--- src/rtl/led_bus_pkg.sv ---
// Shared state/owner types and parameter defaults for the LED serial-bus sequencer.
package led_bus_pkg;

  typedef enum logic [2:0] {
    ST_INIT_START,
    ST_INIT_WAIT,
    ST_GUARD,
    ST_IDLE,
    ST_FRAME
  } state_t;

  typedef enum logic [1:0] {
    OWN_NONE,
    OWN_INIT,
    OWN_FRAME
  } owner_t;

  localparam int DEF_GUARD_CYCLES   = 4;
  localparam int DEF_TIMEOUT_CYCLES = 65536;

endpackage

--- src/rtl/led_bus_mux.sv ---
// Registered three-line bus mux: every line sees the same single-cycle delay
// from the selected owner's drive to the LED-driver pins.
module led_bus_mux
  import led_bus_pkg::*;
(
  input  logic       spiClk,
  input  logic       reset,
  input  logic [1:0] owner,
  input  logic       initLat,
  input  logic       initSdo,
  input  logic       initSclk,
  input  logic       frameLat,
  input  logic       frameSdo,
  input  logic       frameSclk,
  output logic       LAT,
  output logic       SDOsingle,
  output logic       SCLK
);

  // The pins must fall to idle on the cycle after reset, so the bus registers are reset too.
  always_ff @(posedge spiClk) begin
    if (reset) begin
      LAT       <= 1'b0;
      SDOsingle <= 1'b0;
      SCLK      <= 1'b0;
    end else begin
      unique case (owner)
        OWN_INIT: begin
          LAT       <= initLat;
          SDOsingle <= initSdo;
          SCLK      <= initSclk;
        end
        OWN_FRAME: begin
          LAT       <= frameLat;
          SDOsingle <= frameSdo;
          SCLK      <= frameSclk;
        end
        default: begin
          LAT       <= 1'b0;
          SDOsingle <= 1'b0;
          SCLK      <= 1'b0;
        end
      endcase
    end
  end

endmodule

--- src/rtl/led_bus_sequencer.sv ---
// Arbitrates the LED-driver serial bus between the init engine and the frame
// shifter, with guard gaps, hang recovery and periodic/host-requested re-init.
module led_bus_sequencer
  import led_bus_pkg::*;
#(
  parameter int REINIT_FRAMES  = 0,
  parameter int GUARD_CYCLES   = DEF_GUARD_CYCLES,
  parameter int TIMEOUT_CYCLES = DEF_TIMEOUT_CYCLES
) (
  input  logic        spiClk,
  input  logic        reset,
  output logic        initStart,
  input  logic        initDone,
  input  logic        initLat,
  input  logic        initSdo,
  input  logic        initSclk,
  input  logic        frameReq,
  output logic        frameGrant,
  input  logic        frameDone,
  input  logic        frameLat,
  input  logic        frameSdo,
  input  logic        frameSclk,
  input  logic        reinitReq,
  output logic        LAT,
  output logic        SDOsingle,
  output logic        SCLK,
  output logic        ready,
  output logic        errTimeout,
  output logic [15:0] frameCount
);

  localparam int              GW           = (GUARD_CYCLES > 1) ? $clog2(GUARD_CYCLES) : 1;
  localparam int              TW           = $clog2(TIMEOUT_CYCLES + 1);
  localparam logic [GW-1:0]   GUARD_LAST   = GW'(GUARD_CYCLES - 1);
  localparam logic [TW-1:0]   TIMEOUT_LAST = TW'(TIMEOUT_CYCLES - 1);
  localparam logic [15:0]     REINIT_AT    = 16'(REINIT_FRAMES);

  state_t        state, state_next;
  state_t        guard_to, guard_to_next;
  owner_t        owner;
  logic [GW-1:0] gcnt;
  logic [TW-1:0] tcnt;
  logic          done_q;
  logic          pend;
  logic          pend_eff;
  logic          init_fin;
  logic          frame_fin;
  logic          tmo;
  logic          reinit_due;

  // A host request in the deciding cycle counts as already pending.
  assign pend_eff   = pend | reinitReq;
  assign reinit_due = frame_fin && (REINIT_FRAMES != 0) && (frameCount + 16'd1 == REINIT_AT);

  always_comb begin
    state_next    = state;
    guard_to_next = guard_to;
    owner         = OWN_NONE;
    initStart     = 1'b0;
    frameGrant    = 1'b0;
    ready         = 1'b0;
    init_fin      = 1'b0;
    frame_fin     = 1'b0;
    tmo           = 1'b0;
    unique case (state)
      ST_INIT_START: begin
        owner      = OWN_INIT;
        initStart  = ~reset;
        state_next = ST_INIT_WAIT;
      end
      ST_INIT_WAIT: begin
        owner = OWN_INIT;
        if (initDone && !done_q) begin
          init_fin      = 1'b1;
          state_next    = ST_GUARD;
          guard_to_next = ST_IDLE;
        end else if (tcnt == TIMEOUT_LAST) begin
          tmo           = 1'b1;
          state_next    = ST_GUARD;
          guard_to_next = ST_INIT_START;
        end
      end
      ST_GUARD: begin
        if (gcnt == GUARD_LAST) begin
          state_next = (pend_eff || guard_to == ST_INIT_START) ? ST_INIT_START : ST_IDLE;
        end
      end
      ST_IDLE: begin
        ready = 1'b1;
        if (pend_eff) begin
          state_next    = ST_GUARD;
          guard_to_next = ST_INIT_START;
        end else if (frameReq) begin
          state_next = ST_FRAME;
        end
      end
      ST_FRAME: begin
        owner      = OWN_FRAME;
        frameGrant = 1'b1;
        if (frameDone) begin
          frame_fin     = 1'b1;
          state_next    = ST_GUARD;
          guard_to_next = ST_IDLE;
        end else if (tcnt == TIMEOUT_LAST) begin
          tmo           = 1'b1;
          state_next    = ST_GUARD;
          guard_to_next = ST_INIT_START;
        end
      end
      default: state_next = ST_INIT_START;
    endcase
  end

  always_ff @(posedge spiClk) begin
    if (reset) begin
      state      <= ST_INIT_START;
      guard_to   <= ST_IDLE;
      gcnt       <= '0;
      tcnt       <= '0;
      done_q     <= 1'b0;
      pend       <= 1'b0;
      errTimeout <= 1'b0;
      frameCount <= '0;
    end else begin
      state    <= state_next;
      guard_to <= guard_to_next;
      done_q   <= initDone;
      if (state_next != state) begin
        gcnt <= '0;
        tcnt <= '0;
      end else begin
        if (state == ST_GUARD) gcnt <= gcnt + 1'b1;
        if (state == ST_INIT_WAIT || state == ST_FRAME) tcnt <= tcnt + 1'b1;
      end
      // Starting an init satisfies every request seen up to that point.
      if (state_next == ST_INIT_START && state != ST_INIT_START) pend <= 1'b0;
      else if (reinitReq || reinit_due) pend <= 1'b1;
      if (tmo) errTimeout <= 1'b1;
      if (init_fin) frameCount <= '0;
      else if (frame_fin) frameCount <= frameCount + 16'd1;
    end
  end

  led_bus_mux u_mux (
    .spiClk    (spiClk),
    .reset     (reset),
    .owner     (owner),
    .initLat   (initLat),
    .initSdo   (initSdo),
    .initSclk  (initSclk),
    .frameLat  (frameLat),
    .frameSdo  (frameSdo),
    .frameSclk (frameSclk),
    .LAT       (LAT),
    .SDOsingle (SDOsingle),
    .SCLK      (SCLK)
  );

endmodule

--- config.mk ---
export PLATFORM = ihp-sg13g2
export DESIGN_NAME = led_bus_sequencer
export DESIGN_NICKNAME = d
export VERILOG_FILES = /design/src/rtl/led_bus_pkg.sv /design/src/rtl/led_bus_mux.sv /design/src/rtl/led_bus_sequencer.sv
export SDC_FILE = /design/constraint.sdc
export NUM_CORES = 1
export LEC_CHECK = 0
export ABC_AREA = 1
export BUFFER_PORTS_ARGS = -buffer_cell sg13g2_buf_2
export CAP_MARGIN = 20
export CORE_UTILIZATION = 40
export DETAILED_ROUTE_END_ITERATION = 7
export GPL_ROUTABILITY_DRIVEN = 0
export PLACE_DENSITY_LB_ADDON = 0.15
export SLEW_MARGIN = 20
export SYNTH_ARGS = -nofsm -noshare
export SYNTH_HDL_FRONTEND = slang
export SYNTH_SLANG_ARGS = --single-unit
export TNS_END_PERCENT = 50
--- constraint.sdc ---
create_clock -name spiClk -period 1.9 [get_ports spiClk]
set_clock_uncertainty 0.15 [all_clocks]
set_input_delay 0.475 -clock spiClk [delete_from_list [all_inputs] [get_ports spiClk]]
set_output_delay 0.475 -clock spiClk [all_outputs]
set_load 0.1 [all_outputs]
== Word level (Yosys, flattened, before mapping) ==
Cells that the tools add are included.

* Flip-flop bits (word level): 47
* Word-level logic and storage cells: 69

* Add/subtract/negate cells: 3
* Eq/ne operators: 10
* Mux-type cells: 28
* Bitwise gates (word level): 2
* Reduce and logical (&&, ||, !) cells: 15

{| class="wikitable"
|+ Operators by type and width
! operator !! number
|-
| $mux 3 || 10
|-
| $add 17x1->17 const B || 1
|-
| $eq 17x16->1 const B || 1
|-
| $add 16x1->16 const B || 1
|-
| $pmux 3 s5 || 1
|-
| $mux 1 || 10
|-
| $logic_not 3->1 || 3
|-
| $pmux 3 s3 || 1
|-
| $pmux 1 s2 || 4
|-
| $reduce_or 2->1 || 4
|-
| $eq 3x2->1 const B || 2
|-
| $reduce_bool 3->1 || 2
|-
| $eq 2x2->1 const B || 2
|-
| $pmux 2 s2 || 1
|-
| $eq 3x1->1 const B || 1
|-
| $eq 3x3->1 const B || 1
|-
| $ne 3x3->1 || 1
|-
| $add 2x1->2 const B || 1
|-
| $eq 2x1->1 const B || 1
|-
| $logic_and 1x1->1 || 2
|-
| $logic_or 1x1->1 || 2
|-
| $mux 2 || 1
|-
| $ne 2x2->1 const B || 1
|-
| $reduce_and 2->1 || 1
|-
| other kinds (3) || 3
|}

== Logic depth before layout (Yosys ltp) ==
Gate-level depths: netlist of the first run.

* Depth in word-level cells: 8
* Mapped depth: 16
* Gate-level depth less buffers: 15

== Cells and area by module ==
From an unflattened synthesis of the first run, not the netlist that was laid out.

* Cell total of the unflattened synthesis: 298
* Area, all modules: 4447.1 um^2

{| class="wikitable"
|+ By module, submodules not included
! module !! instances !! cells an instance !! area each (um^2) !! seq. area each (um^2)
|-
| led_bus_sequencer || 1 || 275 || 4131.4 || 2155.5
|-
| led_bus_mux || 1 || 23 || 315.7 || 147.0
|}

== Worst setup path after synthesis of the first run ==
Ideal clock, no wire load.

* Path kind: reg2reg
* Start: reg state[1]
* End: reg tcnt[6]
* Arrival: 1654 ps
* Required time: 1620 ps
* Path slack: -34 ps
* Stages on the path, launching flop included: 14
* Buffers on the path: 1
* Cell sequence: dfrbpq_1 -> inv_4 -> nor3_2 -> inv_1 -> nor3_1 -> nor2_1 -> nand2_1 -> nor2_1 -> nor2_1 -> nand2_1 -> nor2_1 -> inv_2 -> buf_2 -> nor3_1

* Word-level cells in the longest chain between the ends: 5
* Elaborated cells on any way between the ends: 15

{| class="wikitable"
|+ RTL lines
! what !! line !! text
|-
| start, declared || led_bus_sequencer.sv:38 || <nowiki>state_t state, state_next;</nowiki>
|-
| start signal, assigned || led_bus_sequencer.sv:125 || <nowiki>state <= state_next;</nowiki>
|-
| $mux 3 (on tied branches) || led_bus_sequencer.sv:77, led_bus_sequencer.sv:104, led_bus_sequencer.sv:93 ||
|-
| $mux 3 (on tied branches) || led_bus_sequencer.sv:100, led_bus_sequencer.sv:73, led_bus_sequencer.sv:90 ||
|-
| $pmux 3 s5 || led_bus_sequencer.sv:65 || <nowiki>unique case (state)</nowiki>
|-
| $ne 3x3->1 || led_bus_sequencer.sv:128 || <nowiki>if (state_next != state) begin</nowiki>
|-
| $reduce_or 2->1 (no line) || - ||
|-
| end signal, assigned || led_bus_sequencer.sv:133 || <nowiki>if (state == ST_INIT_WAIT || state == ST_FRAME) tcnt <= tcnt + 1'b1;</nowiki>
|-
| end, declared || led_bus_sequencer.sv:42 || <nowiki>logic [TW-1:0] tcnt;</nowiki>
|}

Parallel ways exist; a longest one is shown, timed or not.
A chain may end at the register's enable or synchronous reset.

== Final worst setup path of the first run ==
* Start: reg state[1]
* End: out frameGrant

* Word-level cells in the longest chain between the ends: 2

{| class="wikitable"
|+ RTL lines
! what !! line !! text
|-
| $eq 3x3->1 || led_bus_sequencer.sv:65 ||
|-
| $mux 1 || led_bus_sequencer.sv:65 ||
|-
| end, declared || led_bus_sequencer.sv:18 || <nowiki>output logic frameGrant,</nowiki>
|}

No other way between the ends.

==> flow_summary.json, run 1 <==
{
  "crit_path_max_incr_delay_ps": 240,
  "drt_iter0_markers": 80,
  "rsz0062_at_grt": "false",
  "syn_area_per_cell_um2": 15.3,
  "finalSetupTns_ps": 0,
  "drt.antenna.violating_nets": 0,
  "metal4_wirelength_um": 29,
  "status": "finished, final reports clean",
  "grt_max_degree": 9,
  "rows": 26,
  "fin_nets": 391,
  "drive_gt1_share_pct": 17.5,
  "cts_max_level": 3,
  "power_density_mw_per_mm2": 376,
  "clk_path_buf_depth": 2,
  "track_usage_pct": 5.22,
  "max-slew-margin-rel_pct": 88.4,
  "die_h_um": 138,
  "totalWireLength_um": 6910,
  "critPathTopFamily": "buffers and inverters",
  "arrival_ps": 1090,
  "insertion_delay_ps": 230,
  "maxCapViolCount": 0,
  "cp-startpoint": "state[1]",
  "finalHoldViolations": 0,
  "dp_hpwl_um": 5500,
  "coreArea_mm2": 0.0100,
  "fp.dieW_um": 138,
  "critPathKind": "reg -> out",
  "vias": 1894,
  "ff2ff_path_depth": 15,
  "synth_cell_types": 26,
  "drc_errors": 0,
  "numCtsBuffers": 9,
  "crit_path_top_delay_cell": "buf_2",
  "endpoint_kind": "output pin",
  "comb_power_share_pct": 8.0,
  "drt-wirelength-per-cell_um": 18.0,
  "use_metal4_pct": 0,
  "layout.area.seq_mm2": 0.00231,
  "ir_drop_uv": 3340,
  "critPathRequiredTime_ps": 1270,
  "hold_class": "reg -> reg",
  "crit_buf_inv": 4,
  "initial_utilization_pct": 42.1,
  "seq_area_frac_synth_pct": 54.4,
  "n_fill_cell": 616,
  "pre_cts_ws_ps": 41.5,
  "metal3_wirelength_um": 3030,
  "path_depth": 5,
  "drv_fanout": 0,
  "dieArea_mm2": 0.0190,
  "first_pass_iters": 4,
  "syn_area_mm2": 0.00423,
  "viasPerCell": 4.95,
  "switchingPower_uw": 337,
  "layout_commonest_cell": "nor2_1",
  "layout_common_cells": "nor2_1 (53), tiehi (47), dfrbpq_1 (45)",
  "multi_input_area_mm2": 0.00169,
  "clkSinkCount": 47,
  "globalRoute.totalOverflow": 0,
  "switching_share_pct": 17.4,
  "clkTransAtPathRegs_ps": 50,
  "tap_cells": 0,
  "cts_tree": "done",
  "r2r_slack_ps": 190,
  "fin_util_pct": 51.4,
  "power_frac_seq_pct": 70.0,
  "antenna_found_initial": 0,
  "grtUsagemetal2_pct": 13.1,
  "maxSlewViolCount": 0,
  "cp_max_fo": 6,
  "post-route-period-util_pct": 90.2,
  "final_cells": 383,
  "grt.busiest_layer": "Metal2",
  "area_delta_synth_final_pct": 21.9,
  "ys_ff_latch": 47,
  "port_buffers": 34,
  "ys.warnings.count": 1,
  "routedLengthmetal2_um": 3850,
  "ios": 35,
  "endpoint": "frameGrant",
  "rr_endpoint": "tcnt[4]",
  "setup_viol": 0,
  "crit_chain": "inv_4 -> nand3_1 -> buf_1 -> inv_1 -> buf_2",
  "worst_pin_slew_ps": 291,
  "grt_pass1_wl_um": 11400,
  "max_freq_ghz": 0.584,
  "cts.repair.resized": 0,
  "ctsRootBufferMaster": "buf_4",
  "period_minus_slack_ps": 1710,
  "cts_hold_buf": 0,
  "leakage_nw": 318,
  "worst_setup_path_start_kind": "flop",
  "use_metal3_pct": 8.39,
  "antennaDiodeCount": 0,
  "power.share.clock_pct": 22.1,
  "power.total_mw": 1.94,
  "reg2reg_from": "tcnt[0]",
  "syn_inst": 277,
  "placedCellCount": 366,
  "fin_ws_ps": 186,
  "internal_power_mw": 1.60,
  "first_global_vias": 2004
}
==> sequential cells by signal, indices dropped and copies added, names as in the netlist <==
name,flops
tcnt,17
frameCount,16
guard_to,3
state,3
gcnt,2
done_q,1
errTimeout,1
pend,1
u_mux.LAT,1
u_mux.SCLK,1
u_mux.SDOsingle,1
==> stage by stage <==
stage | hold slack (ps) | instance area (um^2)
after CTS | 142 | 5150
after global placement | 122 | 4970
after global routing | 150 | 5160
final | 133 | 5160
after detailed placement | 129 | 4970
after floorplan | 104 | 4580
==> worst min path at each step <==
stage / from / end / cells after the start
after floorplan: guard_to[2] / guard_to[2] / 2
after global placement: guard_to[2] / guard_to[2] / 2
after detailed placement: guard_to[2] / guard_to[2] / 2
after CTS: guard_to[2] / guard_to[2] / 2
after global routing: guard_to[2] / guard_to[2] / 2
final: guard_to[2] / guard_to[2] / 2
==> area by class of cell <==
type	count	area share, %
Sequential cell	47	44.7
Multi-Input combinational cell	188	32.7
Timing Repair Buffer	48	8.37
Tie cell	47	6.61
Inverter	38	4.32
Clock buffer	14	3.23
Clock inverter	1	0.105
==> power by group through the flow <==
stage | sequential, mW | clock (mW) | combinational, mW
final | 1.36 | 0.428 | 0.155
after global routing | 1.36 | 0.488 | 0.172
after CTS | 1.36 | 0.445 | 0.154
after detailed placement | 1.38 | 0 | 0.154
after global placement | 1.38 | 0 | 0.154
after floorplan | 1.39 | 0 | 0.0940
==> metal layers <==
layer   share of wire (%)  vias up
Metal1                  -     1097
Metal2                 56      789
Metal3                 44        8
Metal4               0.42        0
Metal5                  0        -
==> synthesized netlist by cell type <==
cell	instances	area share [%]
inv_1	34	4.4
nand3b_1	1	0.30
nor2b_1	7	1.5
nor2b_2	2	0.60
inv_4	2	0.51
dfrbpq_1	47	54
a22oi_1	4	1.0
nand2_1	23	3.9
nor3_2	3	1.2
nand2_2	3	0.77
nand2b_1	5	1.1
nor2_1	53	9.1
a21oi_1	15	3.2
o21ai_1	7	1.5
and3_1	2	0.60
inv_2	2	0.34
nor3_1	32	6.9
xnor2_1	6	2.1
buf_2	1	0.21
nand4_1	6	1.5
buf_1	2	0.34
and2_1	4	0.86
nor2_2	5	1.3
nand3_1	9	1.9
and4_1	1	0.34
tiehi	1	0.17
==> logic make-up (layout without fill, tap and decap cells) <==
group | after synthesis | in the layout | synth area share [%]
compound gates | 26 | 26 | 5.74
xor+xnor | 6 | 6 | 2.06
other cells | 1 | 47 | 0.171
flops | 47 | 47 | 54.4
simple gates | 156 | 156 | 31.8
buf+inv | 41 | 101 | 5.79
==> worst register-to-register path, stage by stage, from the launching register on <==
cell and delay (ps):
dfrbpq_1 210, nand2_1 70, nor2_1 70, nand3_1 90
nor2b_1 110, inv_1 60, nor2_2 70, nor2b_1 40
nor2_1 90, nand3_1 110, nand2_1 60, nand2_1 60
nor2_1 100, inv_2 90, buf_4 110, nor3_1 100
==> timing repair <==
action	in CTS	in global routing
setup buffers	0	2
endpoints found under the hold margin	0	0
endpoints found under the setup margin	0	1
Note: power is estimated with default switching activity, not from simulation.
==> run 2: changes to the inputs <==
--- a/config.mk
+++ b/config.mk
@@ -8,6 +8,7 @@
 export ABC_AREA = 1
 export BUFFER_PORTS_ARGS = -buffer_cell sg13g2_buf_2
 export CAP_MARGIN = 20
+export CORE_ASPECT_RATIO = 1.2
 export CORE_UTILIZATION = 40
 export DETAILED_ROUTE_END_ITERATION = 7
 export GPL_ROUTABILITY_DRIVEN = 0
==> run 2 against run 1 <==
Sequential power about the same. Largest power group unchanged. Cell area up 0.18%. Combinational power up 3%. Flip-flop and latch count unchanged. Routed wire length up 1.2%. Fmax down 1.8%. Register-to-register slack about the same. Critical path depth down 1. Sequential share of layout area about the same. Total power up 0.28%. Critical path type unchanged. Clock power about the same. Utilization down 0.97 points.
==> flow_summary.json, run 2 (synthesis results as in run 1) <==
{
  "first_pass_iters": 4,
  "critPathTopFamily": "buffers and inverters",
  "vias": 1945,
  "crit_path_max_incr_delay_ps": 220,
  "layout_common_cells": "nor2_1 (51), tiehi (47), dfrbpq_1 (44)",
  "fp.dieW_um": 129,
  "maxCapViolCount": 0,
  "layout_commonest_cell": "nor2_1",
  "totalWireLength_um": 6990,
  "metal3_wirelength_um": 2950,
  "routedLengthmetal2_um": 3950,
  "fin_ws_ps": 155,
  "clkSinkCount": 47,
  "clkTransAtPathRegs_ps": 50,
  "period_minus_slack_ps": 1750,
  "pre_cts_ws_ps": 61.5,
  "initial_utilization_pct": 41.3,
  "crit_path_top_delay_cell": "dfrbpq_1",
  "port_buffers": 34,
  "status": "finished, final reports clean",
  "critPathKind": "reg -> out",
  "clk_path_buf_depth": 2,
  "rsz0062_at_grt": "false",
  "drv_fanout": 0,
  "hold_class": "reg -> reg",
  "track_usage_pct": 5.61,
  "switchingPower_uw": 341,
  "numCtsBuffers": 9,
  "coreArea_mm2": 0.0103,
  "final_cells": 382,
  "post-route-period-util_pct": 91.9,
  "cts_hold_buf": 0,
  "dp_hpwl_um": 5550,
  "critPathRequiredTime_ps": 1270,
  "power.share.clock_pct": 22.0,
  "cts_max_level": 3,
  "crit_chain": "inv_4 -> nand3_1 -> inv_1 -> buf_4",
  "area_delta_synth_final_pct": 22.1,
  "antennaDiodeCount": 0,
  "rows": 29,
  "grt_pass1_wl_um": 11800,
  "metal4_wirelength_um": 92,
  "dieArea_mm2": 0.0190,
  "arrival_ps": 1120,
  "fin_nets": 390,
  "worst_pin_slew_ps": 307,
  "tap_cells": 0,
  "antenna_found_initial": 0,
  "ios": 35,
  "cp_max_fo": 6,
  "die_h_um": 148,
  "largest_reg_flops": 17,
  "finalHoldViolations": 0,
  "drt-wirelength-per-cell_um": 18.3,
  "ctsRootBufferMaster": "buf_4",
  "power_density_mw_per_mm2": 377,
  "switching_share_pct": 17.5,
  "placedCellCount": 365,
  "max_freq_ghz": 0.573,
  "comb_power_share_pct": 8.2,
  "globalRoute.totalOverflow": 0,
  "grt_max_degree": 9,
  "leakage_nw": 329,
  "finalSetupTns_ps": 0,
  "fin_area_mm2": 0.00517,
  "internal_power_mw": 1.61,
  "max-slew-margin-rel_pct": 87.8,
  "first_global_vias": 2083,
  "power_frac_seq_pct": 69.8,
  "viasPerCell": 5.09,
  "reg_top3": "tcnt: 17 flops, frameCount: 16 flops",
  "drt.antenna.violating_nets": 0,
  "crit_buf_inv": 3,
  "placed_cell_area_mm2": 0.00496,
  "drive_gt1_share_pct": 18.6,
  "worst_setup_path_start_kind": "flop",
  "cts_tree": "done",
  "maxSlewViolCount": 0,
  "drc_errors": 0,
  "insertion_delay_ps": 240,
  "endpoint_kind": "output pin",
  "setup_viol": 0,
  "ir_drop_uv": 3700,
  "drt_iter0_markers": 78,
  "regMostFlops": "tcnt"
}
## run 2: cell count changes in the layout (fill, tap and decap cells not counted), sizes merged
cell / delta
buf: -1
## run 2: power by group through the flow
| stage | Combinational, mW | Sequential, mW | Clock, mW |
|---|---|---|---|
| floorplan | 0.0940 | 1.39 | 0 |
| detailed placement | 0.156 | 1.38 | 0 |
| global route | 0.178 | 1.36 | 0.485 |
| finish | 0.160 | 1.36 | 0.429 |
| CTS | 0.156 | 1.36 | 0.448 |
| global placement | 0.155 | 1.38 | 0 |
## run 2: worst paths after layout
| check | start | to | slack [ps] | cells after the start |
|---|---|---|---|---|
| worst min-delay path | guard_to[2] | guard_to[2] | 140 | 2 |
| worst max-delay path | state[1] | frameGrant | 150 | 4 |
| worst max register to register | state[1] | frameCount[15] | 180 | 10 |
| worst min register to register | guard_to[2] | guard_to[2] | 140 | 2 |
## run 2: repair_timing
action                                  CTS  global route
hold endpoints to repair                  0             0
endpoints found under the setup margin    0            15
setup buffers                             0             2
gates resized for setup                   0             5
## run 2: worst register-to-register path: cells and delay by family, from the launching register on
| kind | cells | stage delay [ps] |
|---|---|---|
| buf+inv | 2 | 110 |
| simple gates | 8 | 1110 |
| flops | 1 | 220 |
## run 2: area by class of cell
| type | instances | area [um^2] |
|---|---|---|
| clock buffer | 14 | 167 |
| clock inverter | 1 | 5.44 |
| fill | 631 | 5090 |
| inverter | 38 | 223 |
| multi-input combinational | 188 | 1700 |
| sequential | 47 | 2310 |
| tie | 47 | 341 |
| timing repair buffer | 47 | 425 |
## run 2: metal layers
layer   vias to the layer above  track usage [%]  part of all wire [%]
Metal2                      826             14.4                    57
Metal3                       17             8.63                    42
Metal1                     1102                -                     -
Metal5                        -                0                     0
Metal4                        0                0                   1.3
## run 2: metrics by stage
stage | power (mW) | hold slack (ps) | utilization, %
after floorplan | 1.49 | 104 | -
after global placement | 1.53 | 123 | 48.3
after detailed placement | 1.53 | 128 | 48.3
after CTS | 1.96 | 141 | 50.0
after global routing | 2.02 | 166 | 50.4
final | 1.95 | 136 | 50.4
==> run 3: changes to the inputs <==
--- a/config.mk
+++ b/config.mk
@@ -12,7 +12,7 @@
 export CORE_UTILIZATION = 40
 export DETAILED_ROUTE_END_ITERATION = 7
 export GPL_ROUTABILITY_DRIVEN = 0
-export PLACE_DENSITY_LB_ADDON = 0.15
+export GPL_TIMING_DRIVEN = 0
 export SLEW_MARGIN = 20
 export SYNTH_ARGS = -nofsm -noshare
 export SYNTH_HDL_FRONTEND = slang
==> run 3 against run 2 <==
Routed wire length decreased by 1.7%. Clock power about the same. Die area unchanged. Flip-flop and latch count did not move. Sequential power barely moved. Sequential share of layout area shrank 0.12 points. Final cell count is 0.79% higher. Total power about the same. Via count shrank 1.8%. Highest routed layer unchanged.
==> flow_summary.json, run 3 (synthesis results as in run 1) <==
{
  "status": "finished, final reports clean",
  "largest_reg_flops": 17,
  "n_fill_cell": 637,
  "pre_cts_ws_ps": -331,
  "reg2reg_from": "tcnt[14]",
  "drt.antenna.violating_nets": 0,
  "critPathTopFamily": "buffers and inverters",
  "rows": 29,
  "drt_iter0_markers": 99,
  "tap_cells": 0,
  "worst_setup_path_start_kind": "flop",
  "max_freq_ghz": 0.553,
  "crit_path_top_delay_cell": "buf_2",
  "endpoint_kind": "output pin",
  "fp.dieW_um": 129,
  "first_pass_iters": 4,
  "setup_viol": 0,
  "area_delta_synth_final_pct": 22.5,
  "ctsRootBufferMaster": "buf_4",
  "layout_commonest_cell": "nor2_1",
  "cp_max_fo": 6,
  "hold_class": "reg -> reg",
  "critPathKind": "reg -> out",
  "crit_chain": "inv_4 -> nand3_1 -> buf_1 -> inv_1 -> buf_2",
  "clkTransAtPathRegs_ps": 50,
  "clk_path_buf_depth": 2,
  "min_to": "guard_to[2]",
  "finalHoldViolations": 0,
  "crit_buf_inv": 4,
  "maxCapViolCount": 0,
  "initial_utilization_pct": 41.3,
  "ff2ff_path_depth": 15,
  "final_cells": 385,
  "leakage_nw": 329,
  "dieArea_mm2": 0.0190,
  "layout_common_cells": "nor2_1 (52), tiehi (47), dfrbpq_1 (44)",
  "r2r_slack_ps": 130,
  "insertion_delay_ps": 240,
  "grt_pass1_wl_um": 11100,
  "drt-wirelength-per-cell_um": 17.8,
  "track_usage_pct": 5.22,
  "numCtsBuffers": 9,
  "arrival_ps": 1180,
  "globalRoute.totalOverflow": 0,
  "placed_cell_area_mm2": 0.00491,
  "cts_tree": "done",
  "ir_drop_uv": 2130,
  "fin_ws_ps": 91.8,
  "post-route-period-util_pct": 95.2,
  "placedCellCount": 360,
  "viasPerCell": 4.96,
  "ios": 35,
  "first_global_vias": 1967,
  "min_from": "guard_to[2]",
  "fin_area_mm2": 0.00518,
  "crit_path_max_incr_delay_ps": 250,
  "antenna_found_initial": 0,
  "antennaDiodeCount": 0,
  "fin_nets": 393,
  "clkSinkCount": 47,
  "worst_pin_slew_ps": 285,
  "max-slew-margin-rel_pct": 88.6,
  "critPathRequiredTime_ps": 1270,
  "finalSetupTns_ps": 0,
  "dp_hpwl_um": 5360,
  "coreArea_mm2": 0.0103,
  "hold_depth": 2,
  "totalWireLength_um": 6870,
  "rr_endpoint": "tcnt[6]",
  "maxSlewViolCount": 0,
  "cts_max_level": 3,
  "grt_max_degree": 9,
  "period_minus_slack_ps": 1810,
  "die_h_um": 148,
  "drive_gt1_share_pct": 18.4,
  "regMostFlops": "tcnt",
  "port_buffers": 33,
  "drc_errors": 0,
  "vias": 1910,
  "power_density_mw_per_mm2": 376,
  "drv_fanout": 0,
  "reg_top3": "tcnt: 17 flops, frameCount: 16 flops"
}
-- run 3: cell types whose count changed in the layout (fill, tap and decap cells not counted) --
cell / before / now
buf_1: 15 / 19
and3_1: 2 / 1
and3_2: 0 / 1
buf_4: 12 / 11
nor2_1: 51 / 52
nor2_2: 7 / 6
nor2b_1: 7 / 6
nor2b_2: 2 / 3
-- run 3: per-layer routing --
metal | vias up | part of all wire, % | global-route usage, % | wire length (um)
Metal5 | - | 0 | 0 | 0
Metal4 | 0 | 2.0 | 0.0967 | 139
Metal3 | 23 | 40 | 7.80 | 2760
Metal2 | 783 | 58 | 13.6 | 3980
Metal1 | 1104 | - | - | -
-- run 3: report_power, final --
part | total, mW | switching [mW] | internal, mW
Combinational | 0.161 | 0.112 | 0.0494
Sequential | 1.36 | 0.00733 | 1.35
Clock | 0.427 | 0.222 | 0.205
-- run 3: layout make-up --
cell class              count  area, um^2  share of cell area (%)
repair buffers             47         415                    8.02
inverters                  38         223                    4.31
tie cells                  47         341                    6.58
clock inverters             1        5.44                   0.105
multi-input cells         188        1700                    32.8
plain buffers               3        23.6                   0.455
flip-flops and latches     47        2310                    44.5
clock buffers              14         167                    3.22
-- run 3: worst max path at each step --
stage               startpoint         end  slack [ps]  depth (start not counted)
floorplan             state[0]     tcnt[6]          30                         13
global placement     reinitReq     tcnt[6]         -80                         11
detailed placement   reinitReq     tcnt[6]        -330                         13
CTS                  reinitReq     tcnt[6]           2                         13
global route          tcnt[14]     tcnt[6]         -40                         15
finish                state[0]  frameGrant          90                          5
-- run 3: metrics by stage --
step | hold slack [ps] | power, mW | util, %
floorplan | 104 | 1.49 | -
global placement | 119 | 1.52 | 47.6
detailed placement | 123 | 1.53 | 47.8
CTS | 134 | 1.96 | 49.8
global route | 164 | 2.02 | 50.5
finish | 129 | 1.95 | 50.5
-- run 3: timing repair --
item,in CTS,in global routing
hold endpoints to repair,0,0
endpoints found under the setup margin,8,12
pin swaps,1,7
cloned,0,0
setup buffers,3,7
hold buffers,0,0
resized for setup,2,7
-- run 3: worst min-delay path: cells and delay by family (launching register included) --
family             cells  cell delay, ps
AOI/OAI and AO/OA      1              30
DFF                    1             180
and+or+nand+nor        1              40
